**src/rtl/exmem_stage.sv**
```systemverilog
// EX/MEM pipeline register with valid/ready handshake, branch/jump resolution
// and a two-cycle front-end flush after every taken control transfer.
// All state updates on the falling edge of clk; rst_n is asynchronous.
// Optional feature: define TAKEN_CNT_EN to add a 16-bit taken-transfer counter.
module exmem_stage (
    input  logic        clk,
    input  logic        rst_n,
    input  logic        in_valid,
    output logic        in_ready,
    input  logic        RegWrtIn,
    input  logic        memToRegIn,
    input  logic        PCtoRegIn,
    input  logic        memReadIn,
    input  logic        memWriteIn,
    input  logic        BranchNIn,
    input  logic        BranchZIn,
    input  logic        JumpIn,
    input  logic        JumpMemIn,
    input  logic [31:0] aluResIn,
    input  logic        aluNIn,
    input  logic        aluZIn,
    input  logic [31:0] XrtIn,
    input  logic [31:0] PC_YIn,
    input  logic [5:0]  rdIn,
    output logic        out_valid,
    input  logic        out_ready,
    output logic        RegWrtOut,
    output logic        memToRegOut,
    output logic        PCtoRegOut,
    output logic        memReadOut,
    output logic        memWriteOut,
    output logic [31:0] aluResOut,
    output logic [31:0] XrtOut,
    output logic [5:0]  rdOut,
    output logic        pc_redirect,
    output logic [31:0] pc_target,
`ifdef TAKEN_CNT_EN
    output logic [15:0] taken_cnt,
`endif
    output logic        flush
);

    localparam int unsigned XLEN = 32;
    localparam int unsigned RW   = 6;
    localparam int unsigned CTW  = 5;

    localparam logic [1:0] S_EMPTY = 2'd0;
    localparam logic [1:0] S_FULL  = 2'd1;
    localparam logic [1:0] S_FLUSH = 2'd2;

    logic [1:0]      state_q, state_d;
    logic            flush_cnt_q, flush_cnt_d;
    logic            out_valid_q, out_valid_d;
    logic            pc_redirect_q, pc_redirect_d;
    logic            flush_q, flush_d;
    logic [XLEN-1:0] pc_target_q, pc_target_d;

    logic [CTW-1:0]  ctrl_q;
    logic [XLEN-1:0] alu_res_q;
    logic [XLEN-1:0] xrt_q;
    logic [RW-1:0]   rd_q;

    logic accept_c;
    logic consume_c;
    logic taken_c;

    // Handshake: accept only from EMPTY, or from FULL when the slot drains this edge
    assign in_ready  = (state_q == S_EMPTY) | ((state_q == S_FULL) & out_ready);
    assign accept_c  = in_valid & in_ready;
    assign consume_c = out_valid_q & out_ready;
    assign taken_c   = accept_c & (JumpIn | JumpMemIn | (BranchNIn & aluNIn) | (BranchZIn & aluZIn));

    // Next-state, valid tracking, redirect and flush sequencing
    always_comb begin
        state_d       = state_q;
        flush_cnt_d   = flush_cnt_q;
        out_valid_d   = out_valid_q;
        pc_redirect_d = 1'b0;
        pc_target_d   = pc_target_q;

        if (accept_c) begin
            out_valid_d = 1'b1;
        end else if (consume_c) begin
            out_valid_d = 1'b0;
        end

        case (state_q)
            S_EMPTY, S_FULL: begin
                if (taken_c) begin
                    state_d       = S_FLUSH;
                    flush_cnt_d   = 1'b0;
                    pc_redirect_d = 1'b1;
                    pc_target_d   = JumpMemIn ? aluResIn : PC_YIn;
                end else if (accept_c) begin
                    state_d = S_FULL;
                end else if (consume_c) begin
                    state_d = S_EMPTY;
                end
            end
            S_FLUSH: begin
                // Second flush cycle ends the window; the slot may have drained meanwhile
                if (flush_cnt_q) begin
                    flush_cnt_d = 1'b0;
                    state_d     = out_valid_d ? S_FULL : S_EMPTY;
                end else begin
                    flush_cnt_d = 1'b1;
                end
            end
            default: begin
                state_d     = S_EMPTY;
                flush_cnt_d = 1'b0;
            end
        endcase

        flush_d = (state_d == S_FLUSH);
    end

    // Control state register
    always_ff @(negedge clk or negedge rst_n) begin
        if (!rst_n) begin
            state_q       <= S_EMPTY;
            flush_cnt_q   <= 1'b0;
            out_valid_q   <= 1'b0;
            pc_redirect_q <= 1'b0;
            flush_q       <= 1'b0;
            pc_target_q   <= '0;
        end else begin
            state_q       <= state_d;
            flush_cnt_q   <= flush_cnt_d;
            out_valid_q   <= out_valid_d;
            pc_redirect_q <= pc_redirect_d;
            flush_q       <= flush_d;
            pc_target_q   <= pc_target_d;
        end
    end

    // Payload register: loads only on accept, otherwise holds
    always_ff @(negedge clk or negedge rst_n) begin
        if (!rst_n) begin
            ctrl_q    <= '0;
            alu_res_q <= '0;
            xrt_q     <= '0;
            rd_q      <= '0;
        end else if (accept_c) begin
            ctrl_q    <= {RegWrtIn, memToRegIn, PCtoRegIn, memReadIn, memWriteIn};
            alu_res_q <= aluResIn;
            xrt_q     <= XrtIn;
            rd_q      <= rdIn;
        end
    end

`ifdef TAKEN_CNT_EN
    localparam int unsigned CNTW = 16;
    logic [CNTW-1:0] taken_cnt_q;

    // Count taken transfers, wrapping at the counter width
    always_ff @(negedge clk or negedge rst_n) begin
        if (!rst_n) begin
            taken_cnt_q <= '0;
        end else if (taken_c) begin
            taken_cnt_q <= taken_cnt_q + CNTW'(1);
        end
    end

    assign taken_cnt = taken_cnt_q;
`endif

    assign out_valid   = out_valid_q;
    assign pc_redirect = pc_redirect_q;
    assign pc_target   = pc_target_q;
    assign flush       = flush_q;
    assign {RegWrtOut, memToRegOut, PCtoRegOut, memReadOut, memWriteOut} = ctrl_q;
    assign aluResOut   = alu_res_q;
    assign XrtOut      = xrt_q;
    assign rdOut       = rd_q;

endmodule
```
**config.mk**
```make
export PLATFORM = ihp-sg13g2
export DESIGN_NAME = exmem_stage
export DESIGN_NICKNAME = d
export VERILOG_FILES = /design/src/rtl/exmem_stage.sv
export SDC_FILE = /design/constraint.sdc
export NUM_CORES = 1
export LEC_CHECK = 0
export BUFFER_PORTS_ARGS = -buffer_cell sg13g2_buf_4
export CORE_MARGIN = 17
export CORE_UTILIZATION = 48
export CTS_CLUSTER_SIZE = 6
export DETAILED_ROUTE_END_ITERATION = 6
export PLACE_DENSITY = 0.94
export SLEW_MARGIN = 20
export SYNTH_ARGS = -nofsm -noshare
export SYNTH_HDL_FRONTEND = slang
export SYNTH_SLANG_ARGS = --single-unit
```
**constraint.sdc**
```tcl
create_clock -name clk -period 1.2 [get_ports clk]
set_input_delay 0 -clock clk [delete_from_list [all_inputs] [get_ports clk]]
set_output_delay 0 -clock clk [all_outputs]
set_load 0.005 [all_outputs]
```
# After elaboration in Yosys (flattened, before gate mapping)
# Cells that the tools add are included.
# word_totals
reg_bits,113
inputBits,117
# classes
eq_ne,4
reduce_logical,3
n_bitwise,10
n_mux,14
# ops
op,count
$mux 32,1
$mux 2,4
$mux 1,7
$and 1x1->1,6
$eq 2x2->1 const B,2
$or 1x1->1,4
$pmux 2 s2,1
$eq 2x1->1 const B,1
$logic_not 2->1,1
$ne 2x2->1 const B,1
$pmux 1 s2,1
$reduce_and 2->1,1
$reduce_or 2->1,1

# Depth between registers and ports, before layout
# Gate-level depths: netlist of the first run.
# logic_depth
ltp_word,9
depth_mapped,7

==> qor.csv, run 1 <==
metric;value;unit
num_rows;34;
path_class;flop to primary output;
peakVddDrop;0.01210;V
tritoncts;done;
num_io_pins;228;
crit_fanout;2;
yosys_register_bits;112;
clock_latency;0.37;ns
synthTopCellsByCount;mux2_1 (139), dfrbpq_1 (112), buf_4 (6), buf_1 (5), nor2_1 (5);
yosys.cell_count.top_type;mux2_1;
slew_headroom;90.63;%
r2r_end;XrtOut[4];
post_drt_wl_per_cell;36.26;um
ff2ff_setup_slack;0.05;ns
final_util;92.16;%
die_w;166.5;um
die_h;166.5;um
routed_wl;29510;um
synth.distinct_cells;18;
crit_path_start_kind;flop;
path_clk_slew;0.03;ns
syn-num-nets;408;
route.detailed.drc;0;
drv_fanout;1;
first_pass_iters;4;
worst_hold_path.num_cells;1;
synth_top_area_cell;dfrbpq_1;
violations;fanout limit, setup timing;
dpl.hpwl;16980;um
drt-initial-drc-count;321;
coreArea;16960;sq um
critPathCaptureType;primary output;
worstHoldEndpoint;aluResOut[1];
via_count;4604;
critPathSlowestCell;dfrbpq_1;
synth_compound_area_share;0.4520;%
num_antenna_cells;0;
grt_util_all_layers;13.31;%
whs;0.3299;ns
dp.cells;562;
grt_pass1_wl;40160;um
worstPathCellList;nor2b_2 > buf_2 > nor2_2 > buf_8;
area_growth_syn_to_layout;85.67;%
avgSynthCellArea;28.94;sq um
synthTopCellsByArea;dfrbpq_1 (65%), mux2_1 (30%), buf_4 (1.0%), buf_8 (0.84%), buf_1 (0.43%);
place_ws;-0.3318;ns
reg2reg_from;XrtOut[4];
finalWorstSetupSlack;-0.2919;ns
start_util;49.64;%
hold_class;flop to flop;
finalNetCount;933;
grt_pass1_vias;4736;
cts_buffer_depth;2;
h-tree-depth;4;
critPathMaxStageDelay;0.18;ns
synth_top_area_share;65.16;%
worstMarginPinSlew;0.2350;ns
root_buffer;buf_4;
synth_comb_area_leader;multiplexers;
syn_inst;291;
synth_xor_area_share;0;%
crit_required;1.20;ns
place.port_buffers;227;
outcome;complete, but fails checks;
cts_buffers;17;
drv_cap;0;
grt_max_degree;17;
dominantRegCellSynth;dfrbpq_1;
postRouteAntennaNets;0;
skew;0.03717;ns
p_total;0.02006;W
min_from;aluResOut[1];
hold_viol;0;
synthMuxAreaShare;29.95;%
drive_gt1_share;50.00;%
reg2reg_depth;12;
stdcell_count;814;
grt_setup_unrepaired;yes;
syn_area;8421;sq um
drt-vias-per-instance;5.656;
grt_overflow_total;0;
taps;0;
clkSinkCount;112;
place.gp.congestion;0.5806;
arrival;1.49;ns
setup_viol;103;
die_area;27710;sq um
ys_warn_count;1;
synth-simple-area-share;1.724;%
powerDensity;1283;nW/um^2
slew_violations;0;
synth_seq_area_share;65.16;%
leakagePower;313.5;nW
antenna_found_initial;0;
routing by layer:
metal   vias up  wire length, um  global-route usage, %
Metal4        2             2030                  1.133
Metal3      218            10990                  17.04
Metal1     2175                -                      -
Metal2     2209            16490                  37.92
Metal5        -                1                      0
worst max-delay path: cells and delay by family, from the launching register on:
kind / cells / cell delay (ns)
simple gates: 2 / 0.19
buf+inv: 2 / 0.19
flops: 1 / 0.18
report_power, final:
part | internal, W | switching, W
sequential | 0.00793 | 0.00111
combinational | 0.00584 | 0.00214
clock | 0.00131 | 0.00173
total | 0.0151 | 0.00498
worst max path at each step:
| stage | startpoint | depth (start not counted) | slack [ns] | endpoint |
|---|---|---|---|---|
| detailed placement | aluZIn | 8 | -0.33 | pc_target[11] |
| finish | state_q[0] | 4 | -0.29 | in_ready |
| global placement | aluNIn | 8 | -0.28 | pc_target[11] |
| global route | state_q[0] | 4 | -0.35 | in_ready |
| CTS | state_q[0] | 4 | -0.23 | in_ready |
| floorplan | in_valid | 6 | -0.1 | pc_target[10] |
cell type report:
type	instances	area, sq um
clock inverter	112	609.6
multi-input combinational	160	2722
timing repair buffer	411	6202
sequential	112	5686
inverter	2	23.59
fill	336	1330
clock buffer	17	391.9
stage by stage:
| step | instance area (sq um) | setup TNS, ns |
|---|---|---|
| floorplan | 8562 | -9.245 |
| global placement | 12360 | -26.16 |
| detailed placement | 12360 | -29.23 |
| CTS | 15160 | -0.8980 |
| global route | 15630 | -6.528 |
| finish | 15630 | -2.068 |
cell usage in the layout (no fill, tap or decap), types with 2 or more instances in the layout:
| master | count |
|---|---|
| buf_1 | 138 |
| nor2_2 | 3 |
| buf_8 | 144 |
| buf_2 | 20 |
| nand2b_1 | 2 |
| o21ai_1 | 2 |
| inv_1 | 113 |
| buf_16 | 6 |
| mux2_1 | 139 |
| dfrbpq_1 | 2 |
| nand2_1 | 4 |
| buf_4 | 120 |
| nor2_1 | 2 |
| dfrbpq_2 | 110 |
registers in the layout, indices dropped and copies added (netlist names):
| register | count |
|---|---|
| XrtOut | 32 |
| aluResOut | 32 |
| pc_target | 32 |
| rdOut | 6 |
| ctrl_q | 5 |
| flush | 1 |
| flush_cnt_q | 1 |
| out_valid | 1 |
| pc_redirect | 1 |
| state_q | 1 |
kinds of logic (layout without fill, tap and decap cells):
kind of cell	count (synthesis)	in the layout
simple gates	17	17
buf+inv	19	542
flops	112	112
compound gates	4	4
mux	139	139
timing repair:
| action | in CTS | in global routing |
|---|---|---|
| hold buffers | 0 | 0 |
| setup buffers | 85 | 40 |
| endpoints found under the setup margin | 110 | 135 |
| pin swaps | 0 | 3 |
| gates resized for setup | 218 | 22 |
Note: power is estimated with default switching activity, not from simulation.
==> run 2, diff against run 1 <==
==> constraint.sdc (replaced) <==
create_clock -name clk -period 1.2 [get_ports clk]
set_input_delay 0.24 -clock clk [delete_from_list [all_inputs] [get_ports clk]]
set_output_delay 0.24 -clock clk [all_outputs]
set_load 0.005 [all_outputs]
==> run 2 against run 1 <==
  * The flow still finishes with violations (fanout limit, setup timing)
  * Sequential power rose by 0.9%
  * Flip-flop and latch count did not move
  * Wire length rose by 29%
  * Worst hold slack improved by 0.0064 ns
  * Non-clock buffer count rose by 28
  * Critical endpoint unchanged
==> qor.csv, run 2 (synthesis gave the netlist of run 1 again) <==
metric;value;unit;change
die_w;166.5;um;unchanged
via_count;5511;;was 4,604
num_antenna_cells;0;;unchanged
skew;0.03098;ns;was 0.03717 ns
taps;0;;unchanged
post_drt_wl_per_cell;45.06;um;was 36.26 um
crit_required;0.96;ns;was 1.20 ns
clkSinkCount;112;;unchanged
first_pass_iters;5;;was 4
clock_latency;0.36;ns;was 0.37 ns
place.gp.congestion;0.5819;;was 0.5806
grt_max_degree;17;;unchanged
antenna_found_initial;0;;unchanged
finalWorstSetupSlack;-0.5510;ns;was -0.2919 ns
outcome;complete, but fails checks;;unchanged
path_clk_slew;0.04;ns;was 0.03 ns
hold_class;flop to flop;;unchanged
critPathCaptureType;primary output;;unchanged
crit_path_start_kind;flop;;unchanged
worstMarginPinSlew;0.1891;ns;was 0.2350 ns
violations;fanout limit, setup timing;;unchanged
path_class;flop to primary output;;unchanged
die_h;166.5;um;unchanged
hold_buffers;0;;unchanged
peakVddDrop;0.01391;V;was 0.01210 V
root_buffer;buf_4;;unchanged
area_growth_syn_to_layout;94.35;%;was 85.67%
routed_wl;37940;um;was 29,510 um
drv_fanout;1;;unchanged
leakagePower;303.8;nW;was 313.5 nW
start_util;49.64;%;unchanged
tritoncts;done;;unchanged
coreArea;16960;sq um;unchanged
die_area;27710;sq um;unchanged
grt.metal4_usage;1.724;%;was 1.133%
cts_buffer_depth;2;;unchanged
grt_pass1_wl;45320;um;was 40,160 um
slew_headroom;92.46;%;was 90.63%
finalNetCount;961;;was 933
grt_most_used_layer;Metal2;;unchanged
num_rows;34;;unchanged
grt_pass1_vias;5073;;was 4,736
place.port_buffers;227;;unchanged
grt_use_metal2;43.06;%;was 37.92%
use_metal3;19.31;%;was 17.04%
crit_fanout;2;;unchanged
dp.cells;594;;was 562
grt_util_all_layers;15.20;%;was 13.31%
filler_cell_count;202;;was 336
postRouteAntennaNets;0;;unchanged
drive_gt1_share;49.17;%;was 50.00%
setup_viol;222;;was 103
h-tree-depth;4;;unchanged
final_cell_mix;buf_1 (159), buf_8 (149), mux2_1 (139);;was buf_8 (144), mux2_1 (139), buf_1 (138)
num_io_pins;228;;unchanged
p_total;0.02118;W;was 0.02006 W
arrival;1.51;ns;was 1.49 ns
drt-initial-drc-count;637;;was 321
dpl.hpwl;17210;um;was 16,980 um
fin_tns_setup;-61.64;ns;was -2.068 ns
grt_setup_unrepaired;yes;;unchanged
stdcell_count;842;;was 814
powerDensity;1294;nW/um^2;was 1283 nW/um^2
cts_buffers;17;;unchanged
route.detailed.drc;0;;unchanged
grt_overflow_total;0;;unchanged
slew_violations;0;;unchanged
reg2reg_depth;7;;was 12
hold_viol;0;;unchanged
worst_hold_path.num_cells;1;;unchanged
drt-vias-per-instance;6.545;;was 5.656
layout.cells.most_common;buf_1;;was buf_8
drv_cap;0;;unchanged
## run 2: critical path, cell delays in order (launching register included)
cell and delay, ns:
dfrbpq_1 0.20, nor2b_2 0.14, buf_2 0.11, nor2_2 0.05, buf_8 0.08
## run 2: per-stage QoR
step	hold slack (ns)	util, %	worst slack [ns]	instance area (sq um)
after floorplan	0.3024	-	-0.3394	8562
after global placement	0.3111	74.60	-0.5454	12660
after detailed placement	0.3122	74.60	-0.5821	12660
after CTS	0.3300	94.95	-0.4744	16110
after global routing	0.3446	96.47	-0.5821	16370
final	0.3363	96.47	-0.5510	16370
## run 2: repair_timing
item / in CTS / in global routing
setup buffers: 97 / 31
pin swaps: 3 / 3
gates resized for setup: 268 / 17
setup endpoints to repair: 221 / 222
## run 2: metal layers
layer	wire length, um	vias up
Metal2	19960	2812
Metal1	-	2235
Metal5	30	-
Metal4	4603	6
Metal3	13350	458
## run 2: path summary, 6_finish.rpt
kind / from / to / slack [ns]
max: state_q[0] / in_ready / -0.55
min: aluResOut[13] / aluResOut[13] / 0.34
max reg2reg: flush / pc_target[17] / -0.12
min reg2reg: aluResOut[13] / aluResOut[13] / 0.34
max in group asynchronous: rst_n / aluResOut[23] / 0.13
min in group asynchronous: rst_n / pc_target[28] / 0.84
## run 2: layout make-up
cell class                      instances  area [sq um]  share of cell area [%]
Multi-Input combinational cell        160          2723                   16.64
Inverter                                2         23.59                  0.1441
Clock buffer                           17         391.9                   2.395
Sequential cell                       112          5686                   34.74
Timing Repair Buffer                  439          6931                   42.35
Clock inverter                        112         609.6                   3.725
## run 2: where the power goes
group          total [W]  switching, W  internal [W]
Combinational    0.00871       0.00254       0.00617
Clock            0.00335       0.00203       0.00131
Sequential       0.00912       0.00120       0.00792
Total             0.0212       0.00578        0.0154
==> run 3, diff against run 2 <==
--- a/config.mk
+++ b/config.mk
@@ -10,7 +10,7 @@
 export CORE_UTILIZATION = 48
 export CTS_CLUSTER_SIZE = 6
 export DETAILED_ROUTE_END_ITERATION = 6
-export PLACE_DENSITY = 0.94
+export PLACE_DENSITY = 0.87
 export SLEW_MARGIN = 20
 export SYNTH_ARGS = -nofsm -noshare
 export SYNTH_HDL_FRONTEND = slang
==> run 3 against run 2 <==
  * The flow now stops in global routing
  * Area after synthesis unchanged
  * Synthesized cell count unchanged
==> qor.csv, run 3 <==
metric;value;unit;change
place_ws;-0.5882;ns;was -0.5821 ns
num_io_pins;228;;unchanged
die_h;166.5;um;unchanged
dp.cells;594;;unchanged
yosys.cell_count.top_type;mux2_1;;unchanged
dpl.hpwl;16900;um;was 17,210 um
cts_buffers;17;;unchanged
antenna_found_initial;0;;
start_util;49.64;%;unchanged
synth_top_area_share;65.16;%;unchanged
hold_buffers;0;;unchanged
avgSynthCellArea;28.94;sq um;unchanged
cts_buffer_depth;2;;unchanged
synth_top_area_cell;dfrbpq_1;;unchanged
synthTopCellsByCount;mux2_1 (139), dfrbpq_1 (112), buf_4 (6), buf_1 (5), nor2_1 (5);;unchanged
syn_area;8421;sq um;unchanged
num_rows;34;;unchanged
synth_compound_area_share;0.4520;%;unchanged
synth-simple-area-share;1.724;%;unchanged
place.port_buffers;227;;unchanged
synthMuxAreaShare;29.95;%;unchanged
clkSinkCount;112;;unchanged
synth_seq_area_share;65.16;%;unchanged
toolErrorMsg;[ERROR DPL-0033] detailed placement checks failed during check placement.;;
root_buffer;buf_4;;unchanged
worstEndpointType;primary output;;
synth.distinct_cells;18;;unchanged
dominantRegCellSynth;dfrbpq_1;;unchanged
die_w;166.5;um;unchanged
synth_xor_area_share;0;%;unchanged
place.gp.congestion;0.5975;;was 0.5819
h-tree-depth;4;;unchanged
yosys_register_bits;112;;unchanged
outcome;stopped before the end;;was complete, but fails checks
synthTopCellsByArea;dfrbpq_1 (65%), mux2_1 (30%), buf_4 (1.0%), buf_8 (0.84%), buf_1 (0.43%);;unchanged
stop_stage;global routing;;
syn_inst;291;;unchanged
grt_max_degree;17;;
synth_comb_area_leader;multiplexers;;unchanged
worst_endpoint;in_ready;;
syn-num-nets;408;;unchanged
ys_warn_count;1;;unchanged
==> run 3: kinds of logic after synthesis <==
kind of cell | Yosys count
compound gates | 4
buf+inv | 19
flops | 112
mux | 139
simple gates | 17
==> run 3: stage by stage <==
step | TNS (ns) | utilization (%) | hold slack (ns) | cell area [sq um]
CTS | -43.90 | 96.26 | 0.3303 | 16330
detailed placement | -71.85 | 75.53 | 0.3127 | 12810
global placement | -61.42 | 75.36 | 0.3107 | 12780
floorplan | -35.45 | - | 0.3024 | 8562
==> run 3: timing repair <==
item,in CTS
gates cloned,0
endpoints found under the setup margin,229
setup buffers,88
gates resized for setup,268
pin swaps,3
==> run 4, diff against run 3 <==
--- a/config.mk
+++ b/config.mk
@@ -7,10 +7,9 @@
 export LEC_CHECK = 0
 export BUFFER_PORTS_ARGS = -buffer_cell sg13g2_buf_4
 export CORE_MARGIN = 17
-export CORE_UTILIZATION = 48
-export CTS_CLUSTER_SIZE = 6
+export CORE_UTILIZATION = 40
 export DETAILED_ROUTE_END_ITERATION = 6
-export PLACE_DENSITY = 0.87
+export PLACE_DENSITY_LB_ADDON = 0.15
 export SLEW_MARGIN = 20
 export SYNTH_ARGS = -nofsm -noshare
 export SYNTH_HDL_FRONTEND = slang
==> run 4 against run 3 <==
  * The flow now finishes, with violations (fanout limit, setup timing)
==> qor.csv, run 4 (synthesis gave the netlist of run 1 again) <==
metric;value;unit;change
routed_wl;25120;um;
critPathSlowestCell;dfrbpq_2;;
grt_pass1_wl;36720;um;
powerDensity;1254;nW/um^2;
die_h;179.1;um;was 166.5 um
worstMarginPinSlew;0.1844;ns;
worstPathCellList;nor2b_2 > buf_2 > nor2_2 > buf_8;;
filler_cell_count;652;;
slew_violations;0;;
stdcell_count;833;;
start_util;41.67;%;was 49.64%
hold_class;flop to flop;;
postRouteAntennaNets;0;;
hold_buffers;0;;unchanged
num_io_pins;228;;unchanged
skew;0.02815;ns;
leakagePower;450.8;nW;
violations;fanout limit, setup timing;;
taps;0;;
grt_overflow_total;0;;
via_count;4094;;
post_drt_wl_per_cell;30.15;um;
regArea;5688;sq um;
critPathMaxStageDelay;0.18;ns;
drv_cap;0;;
crit_path_start_kind;flop;;
h-tree-depth;4;;unchanged
drt-vias-per-instance;4.915;;
die_area;32070;sq um;
antenna_found_initial;0;;
finalNetCount;952;;
slew_headroom;92.64;%;
multi_input_area;2722;sq um;
setup_viol;221;;
route.detailed.drc;0;;
path_clk_slew;0.02;ns;
first_pass_iters;4;;
drv_fanout;1;;
clkSinkCount;112;;unchanged
dp.cells;589;;was 594
grt_util_all_layers;10.45;%;
arrival;1.43;ns;
place.gp.congestion;0.5778;;was 0.5975
layout.cells.most_common;buf_1;;
cts_buffer_depth;2;;unchanged
grt_pass1_vias;4663;;
final_util;82.76;%;
finalWorstSetupSlack;-0.4736;ns;
crit_fanout;2;;
peakVddDrop;0.01071;V;
hold_viol;0;;
num_antenna_cells;0;;
drive_gt1_share;50.30;%;
dpl.hpwl;16580;um;was 16,900 um
area_growth_syn_to_layout;98.60;%;
tritoncts;done;;
place.port_buffers;227;;unchanged
critPathCaptureType;primary output;;
cts_buffers;17;;unchanged
clock_latency;0.33;ns;
path_class;flop to primary output;;
coreArea;20210;sq um;
final_cell_mix;buf_1 (146), mux2_1 (139), buf_8 (137);;
grt_setup_unrepaired;yes;;
num_rows;37;;was 34
drt-initial-drc-count;164;;
grt_max_degree;17;;
die_w;179.1;um;was 166.5 um
outcome;complete, but fails checks;;was stopped before the end
crit_required;0.96;ns;
root_buffer;buf_8;;was buf_4
-- run 4: critical path, delay by kind of cell (launching register included) --
family / cells / cell delay, ns
DFF: 1 / 0.18
and+or+nand+nor: 2 / 0.18
buffers and inverters: 2 / 0.17
-- run 4: path summary, 6_finish.rpt --
kind / from / slack [ns] / to / cells past startpoint
worst max register to register: flush / -0.21 / ctrl_q[1] / 11
worst max-delay path: state_q[0] / -0.47 / in_ready / 4
min in group asynchronous: rst_n / 0.87 / pc_target[28] / 2
max in group asynchronous: rst_n / 0.14 / pc_target[21] / 3
worst min register to register: pc_target[8] / 0.33 / pc_target[8] / 1
worst min-delay path: pc_target[8] / 0.33 / pc_target[8] / 1
-- run 4: through the flow --
| step | TNS, ns | power, W | hold WS [ns] | area [sq um] | worst slack (ns) |
|---|---|---|---|---|---|
| final | -56.81 | 0.02098 | 0.3282 | 16720 | -0.4736 |
| after floorplan | -35.45 | 0.01035 | 0.3024 | 8562 | -0.3394 |
| after CTS | -49.37 | 0.02048 | 0.3094 | 16430 | -0.4835 |
| after global routing | -65.49 | 0.02188 | 0.3369 | 16720 | -0.5352 |
| after global placement | -64.04 | 0.01355 | 0.3115 | 12750 | -0.5245 |
| after detailed placement | -69.17 | 0.01363 | 0.3121 | 12760 | -0.7448 |
-- run 4: cell type report --
cell class / count / area share [%]
repair buffers: 430 / 41.45
inverters: 2 / 0.1410
multi-input cells: 160 / 16.27
flip-flops and latches: 112 / 34.01
clock buffers: 17 / 4.481
clock inverters: 112 / 3.645
-- run 4: what timing repair did --
item | in CTS | in global routing
hold endpoints to repair | 0 | 0
endpoints found under the setup margin | 221 | 222
setup buffers | 95 | 27
resized for setup | 252 | 21
pin swaps | 2 | 5
-- run 4: layer usage --
layer,global-route usage (%),vias to the layer above,part of all wire [%],wire [um]
Metal5,0,-,0,0
Metal1,-,2213,-,-
Metal3,15.13,48,39,9908
Metal2,28.11,1833,59,14930
Metal4,0,0,1.1,283
-- run 4: where the power goes --
group	total [W]	internal [W]	switching, W
registers	0.00893	0.00794	0.000987
logic	0.00804	0.00610	0.00195
clock network	0.00401	0.00229	0.00171
